<file path="config.mk">
export PLATFORM = asap7
export DESIGN_NAME = theta_lane_streamer
export DESIGN_NICKNAME = d
export VERILOG_FILES = /design/src/rtl/keccak_pkg.sv /design/src/rtl/theta_d_calc.sv /design/src/rtl/theta_lane_streamer.sv
export SDC_FILE = /design/constraint.sdc
export NUM_CORES = 2
export LEC_CHECK = 0
export ABC_AREA = 0
export BUFFER_PORTS_ARGS = -buffer_cell BUFx2_ASAP7_75t_R
export CAP_MARGIN = 30
export CORE_ASPECT_RATIO = 0.75
export CORE_MARGIN = 2.5
export CORE_UTILIZATION = 57
export CORNER = WC
export DETAILED_ROUTE_END_ITERATION = 6
export HOLD_SLACK_MARGIN = 5.0
export MAX_ROUTING_LAYER = M5
export PLACE_DENSITY = 0.84
export SYNTH_ARGS = -nofsm -noshare
export SYNTH_HDL_FRONTEND = slang
export SYNTH_HIERARCHICAL = 1
export SYNTH_MINIMUM_KEEP_SIZE = 0
export SYNTH_SLANG_ARGS = --single-unit
</file>
<file path="constraint.sdc">
# times in ps, capacitances in fF
create_clock -name clk -period 3790 [get_ports clk]
set_input_delay 568.5 -clock clk [delete_from_list [all_inputs] [get_ports clk]]
set_output_delay 568.5 -clock clk [all_outputs]
set_load 0.5 [all_outputs]
</file>
<file path="src/rtl/keccak_pkg.sv">
// rtl/keccak_pkg.sv - shared Keccak lane types, FSM encoding and lane rotate helper
package keccak_pkg;

    localparam int LANE_W    = 64;
    localparam int NUM_LANES = 25;
    localparam int IDX_W     = 5;

    typedef logic [LANE_W-1:0] lane_t;
    typedef logic [IDX_W-1:0]  lane_idx_t;

    typedef enum logic [2:0] {
        IDLE,
        LOAD,
        THETA,
        EMIT,
        FLUSH
    } state_t;

    function automatic lane_t rol1(input lane_t v);
        return {v[LANE_W-2:0], v[LANE_W-1]};
    endfunction

endpackage

</file>
<file path="src/rtl/theta_d_calc.sv">
// rtl/theta_d_calc.sv - combinational theta column mix C[0..4] -> D[0..4]
module theta_d_calc
    import keccak_pkg::*;
(
    input  logic [4:0][LANE_W-1:0] c,
    output logic [4:0][LANE_W-1:0] d
);

    for (genvar x = 0; x < 5; x++) begin : g_d
        assign d[x] = c[(x + 4) % 5] ^ rol1(c[(x + 1) % 5]);
    end

endmodule

</file>
<file path="src/rtl/theta_lane_streamer.sv">
// rtl/theta_lane_streamer.sv - loads 25 lanes, applies theta, streams lanes then pulses writeToFile
module theta_lane_streamer
    import keccak_pkg::*;
(
    input  logic              clk,
    input  logic              rst,
    input  logic              start,
    input  logic              in_valid,
    output logic              in_ready,
    input  logic [LANE_W-1:0] lane_in,
    output logic              ldn,
    output logic [IDX_W-1:0]  number,
    output logic [LANE_W-1:0] nIn,
    output logic              writeToFile,
    output logic              busy,
    output logic              done
);

    state_t                  state;
    lane_t                   laneBuf [NUM_LANES];
    logic [4:0][LANE_W-1:0]  parC;
    logic [4:0][LANE_W-1:0]  thetaD;
    logic [4:0][LANE_W-1:0]  dNext;
    lane_idx_t               laneCnt;
    logic [2:0]              xCnt;
    logic [2:0]              yCnt;
    logic                    accept;
    logic                    lastLane;

    theta_d_calc u_theta_d_calc (
        .c (parC),
        .d (dNext)
    );

    assign accept   = (state == LOAD) && in_valid && in_ready;
    assign lastLane = (xCnt == 3'd4) && (yCnt == 3'd4);
    assign busy     = (state != IDLE);

    // Lane storage is deliberately left unreset; every entry is rewritten before it is read.
    always_ff @(posedge clk) begin
        if (accept) begin
            laneBuf[laneCnt] <= lane_in;
        end
    end

    always_ff @(posedge clk or posedge rst) begin
        if (rst) begin
            state       <= IDLE;
            in_ready    <= 1'b0;
            ldn         <= 1'b0;
            number      <= '0;
            nIn         <= '0;
            writeToFile <= 1'b0;
            done        <= 1'b0;
            laneCnt     <= '0;
            xCnt        <= '0;
            yCnt        <= '0;
            parC        <= '0;
            thetaD      <= '0;
        end else begin
            case (state)
                IDLE: begin
                    ldn         <= 1'b0;
                    writeToFile <= 1'b0;
                    done        <= 1'b0;
                    if (start) begin
                        state    <= LOAD;
                        in_ready <= 1'b1;
                        parC     <= '0;
                        laneCnt  <= '0;
                        xCnt     <= '0;
                        yCnt     <= '0;
                    end
                end
                LOAD: begin
                    if (accept) begin
                        parC[xCnt] <= parC[xCnt] ^ lane_in;
                        if (lastLane) begin
                            laneCnt  <= '0;
                            xCnt     <= '0;
                            yCnt     <= '0;
                            in_ready <= 1'b0;
                            state    <= THETA;
                        end else begin
                            laneCnt <= laneCnt + 1'b1;
                            if (xCnt == 3'd4) begin
                                xCnt <= '0;
                                yCnt <= yCnt + 1'b1;
                            end else begin
                                xCnt <= xCnt + 1'b1;
                            end
                        end
                    end
                end
                THETA: begin
                    thetaD <= dNext;
                    state  <= EMIT;
                end
                EMIT: begin
                    ldn    <= 1'b1;
                    number <= laneCnt;
                    nIn    <= laneBuf[laneCnt] ^ thetaD[xCnt];
                    if (lastLane) begin
                        laneCnt <= '0;
                        xCnt    <= '0;
                        yCnt    <= '0;
                        state   <= FLUSH;
                    end else begin
                        laneCnt <= laneCnt + 1'b1;
                        if (xCnt == 3'd4) begin
                            xCnt <= '0;
                            yCnt <= yCnt + 1'b1;
                        end else begin
                            xCnt <= xCnt + 1'b1;
                        end
                    end
                end
                FLUSH: begin
                    ldn         <= 1'b0;
                    writeToFile <= 1'b1;
                    done        <= 1'b1;
                    state       <= IDLE;
                end
                default: state <= IDLE;
            endcase
        end
    end

endmodule

</file>
==> metrics.md <==
| Metric | Value |
|---|---|
| Core area | roughly 0.003 mm2 |
| Area Growth Syn to Fin | 3.62% |
| Remaining Overflow, GRT | 0 |
| Max-slew headroom | -6.82% |
| Worst R2R Path Depth | 11 |
| Largest net degree at the start of global routing | slightly above 100 |
| Violated checks | slew limit |
| Hold Path Cell Cnt | 1 |
| PwrDens | between 1000 and 1500 mW/mm2 |
| Yosys cell types | 36 |
| CTS sink count | ~2300 |
| First-pass GRT wire length | approximately 60000 um |
| Starting density of the core | between 50% and 60% |
| Row count | about 170 |
| Critical path data arrival time | approximately 1500 ps |
| CTS tree | built |
| DRT antenna net count | 0 |
| M3 wire length | a little under 20000 um |
| # resized after CTS | 0 |
| Fin. max-slew vios | 22 |
| Proportion of layout cells with a drive suffix above 1 | 20.8% |
| Fmax | 746 MHz |
| Synth Instances | around 12000 |
| Worst-skew pair later-pin latency | between 150 and 200 ps |
| Total CTS buffers | 115 |
| Crit path max fanout | 67 |
| WL per Instance | roughly 3.1 um |
| Yosys warns | 33 |
| # port buffers | about 140 |
| DR vias/cell | a little under 9 |
| Flop2flop setup slack | ~2400 ps |
| MaxCap Viol Count | 0 |
| Die span in y | around 52 um |
| Clock-pin slew on the worst setup and hold paths | between 20 and 25 ps |
| H-tree depth | 3 |
| Worst IR Drop VDD | a little under 0.8 mV |
| DIE WIDTH | approximately 68 um |
| Vias in the first global route | approximately 100k |
| # fillers | 12800 |
| Worst setup EP type | flop |
| CP startpoint kind | flop |
| Synth Cell Area | ~0.0017 mm2 |
| Leak Pwr | ~20 uW |
| Final setup fails | 0 |
| CP required | 3926 ps |
| Syn_area_per_cell | 0.134 um2 |
| Clk buf depth | 3 |
| Design Power | 2560 uW |
| Cell Area, Placed | 0.00167 mm2 |
| Setup TNS Final | 0 ps |
| RSZ-0062 raised after global routing | false |
| Total vias in the final route | roughly 120k |
| WL final | 40800 um |
| Outcome | finished with violations |
| Synth Register Bits | around 2300 |
| Post-CTS Setup Bufs | 0 |
| M2 WL | ~13000 um |
| Tmin final | ~1300 ps |
| Gr usage total | approximately 17% |
| Diode count | 0 |
| Seq/Total Area, Yosys | ~44% |
| Die area | 0.00352 mm2 |
| HP Class | flop to flop |
| Hold Buf Count CTS | 0 |
| Tcrit/Tclk final | between 30 and 40% |
| Clk root buf | BUFx16f |
| IO Pins | about 140 |
| DR pass1 iterations | 5 |
| Gp weighted congestion | 0.658 |
| Crit Path Class | flop to flop |
| Wire length on M4 | ~7300 um |
| Post-layout nets | ~13000 |
| Final instance area | 0.00174 mm2 |
| Slew @ Worst Pin | 342 ps |
| DR DRC count | 0 |
| Hpwl dp | between 20000 and 30000 um |
| Count of final hold-check violations | 0 |
| Skew final | 20.5 ps |
| Initial detailed-routing violation count | approximately 3700 |
## sequential cells by signal, summed over array words and instances, names as in the netlist
register and flops:
done 1, in_ready 1, laneBuf 1600, laneCnt 5
ldn 1, nIn 64, number 5, parC 320
state 3, thetaD 320, xCnt 3, yCnt 3
## cell families (layout without fill, tap and decap cells)
| kind of cell | Yosys count | in the layout | share of synthesized area, % |
|---|---|---|---|
| AO/OA/AOI/OAI | 4012 | 4012 | 25.4 |
| XOR/XNOR | 386 | 386 | 3.69 |
| AND/OR/NAND/NOR | 3494 | 3494 | 18.5 |
| flip-flops | 2326 | 2326 | 44.2 |
| other | 1 | 726 | 0.00261 |
| buffers and inverters | 2263 | 1696 | 8.20 |
## layout make-up
| type | count | area (um2) | area share (%) |
|---|---|---|---|
| Sequential cell | 2326 | 742 | 42.7 |
| Timing Repair Buffer | 375 | 34.4 | 1.98 |
| Clock buffer | 171 | 62.7 | 3.60 |
| Inverter | 1101 | 48.5 | 2.79 |
| Tie cell | 726 | 31.8 | 1.83 |
| Tap cell | 521 | 15.2 | 0.874 |
| Clock inverter | 49 | 5.89 | 0.339 |
| Multi-Input combinational cell | 7892 | 798 | 45.9 |
## cell usage in the layout, fill, tap and decap left out, drive strengths merged
cell / n
DFFASRHQN: 726
AND2: 38
TIEHI: 726
OR5: 62
NAND2: 1358
DFFHQN: 1600
BUF: 546
OA31: 64
XOR2: 386
AND5: 3
OAI22: 320
OA211: 523
OAI21: 252
AND4: 68
AOI22: 64
AO221: 118
AO32: 122
OR2: 202
NOR3: 7
INV: 1144
OR4: 6
OA21: 793
AO21: 1748
CKINVDC: 6
AND3: 404
AO222: 4
OA22: 2
NOR2: 1152
AOI21: 2
OR3: 194
## Yosys cell counts (all sizes together)
| master | count | share of area (%) |
|---|---|---|
| AND2 | 38 | 0.20 |
| AND3 | 404 | 2.1 |
| AND4 | 68 | 0.41 |
| AND5 | 3 | 0.021 |
| AO21 | 1748 | 9.1 |
| AO221 | 118 | 1.0 |
| AO222 | 4 | 0.042 |
| AO32 | 122 | 0.85 |
| AOI21 | 2 | 0.014 |
| AOI22 | 64 | 0.56 |
| BUF | 1162 | 5.3 |
| DFFASRHQN | 726 | 16 |
| DFFHQN | 1600 | 28 |
| INV | 1101 | 2.9 |
| NAND2 | 1358 | 7.1 |
| NOR2 | 1152 | 6.0 |
| NOR3 | 7 | 0.067 |
| OA21 | 793 | 4.8 |
| OA211 | 523 | 3.6 |
| OA22 | 2 | 0.017 |
| OA31 | 64 | 0.83 |
| OAI21 | 252 | 1.8 |
| OAI22 | 320 | 2.8 |
| OR2 | 202 | 1.1 |
| OR3 | 194 | 1.0 |
| OR4 | 6 | 0.036 |
| OR5 | 62 | 0.43 |
| TIEHI | 1 | 0.0026 |
| XOR2 | 386 | 3.7 |
## worst max-delay path, stage by stage (launching register included)
cell and delay [ps]:
DFFASRHQNx1 187, BUFx5 138, BUFx5 134, BUFx5 125
BUFx5 138, BUFx3 151, NAND2x1 28, OA211x2 64
OR3x1 50, AO32x1 70, OR5x1 81, AND4x1 31
## metrics by stage
step | setup WS, ps | hold WS, ps | cells | utilization [%]
floorplan | 1443 | 80.3 | 13200 | -
global placement | 2361 | 82.9 | 12900 | 57.1
detailed placement | 2351 | 83.1 | 12900 | 57.1
CTS | 2500 | 83.3 | 13200 | 59.5
global route | 2443 | 85.2 | 13200 | 59.5
finish | 2449 | 83.2 | 13200 | 59.5
## final timing paths
path / from / endpoint
min in group asynchronous: rst / parC[68]
max in group asynchronous: rst / parC[167]
worst max register to register: laneCnt[1] / nIn[38]
worst min-delay path: parC[20] / parC[20]
worst max-delay path: laneCnt[1] / nIn[38]
worst min register to register: parC[20] / parC[20]
## where the power goes
group	internal, uW	total (uW)	switching, uW
Combinational	558	1150	579
Sequential	793	907	107
Clock	298	503	203
## metal layers
| metal | global-route usage [%] | vias up | part of all wire, % |
|---|---|---|---|
| M2 | 32.3 | 64300 | 32 |
| M4 | 3.65 | 723 | 18 |
| M3 | 26.6 | 11300 | 48 |
| M1 | - | 41100 | - |
| M6 | - | 0 | 0 |
| M7 | - | - | 0 |
| M5 | 2.38 | 0 | 2.9 |
Note: power is estimated with default switching activity, not from simulation.
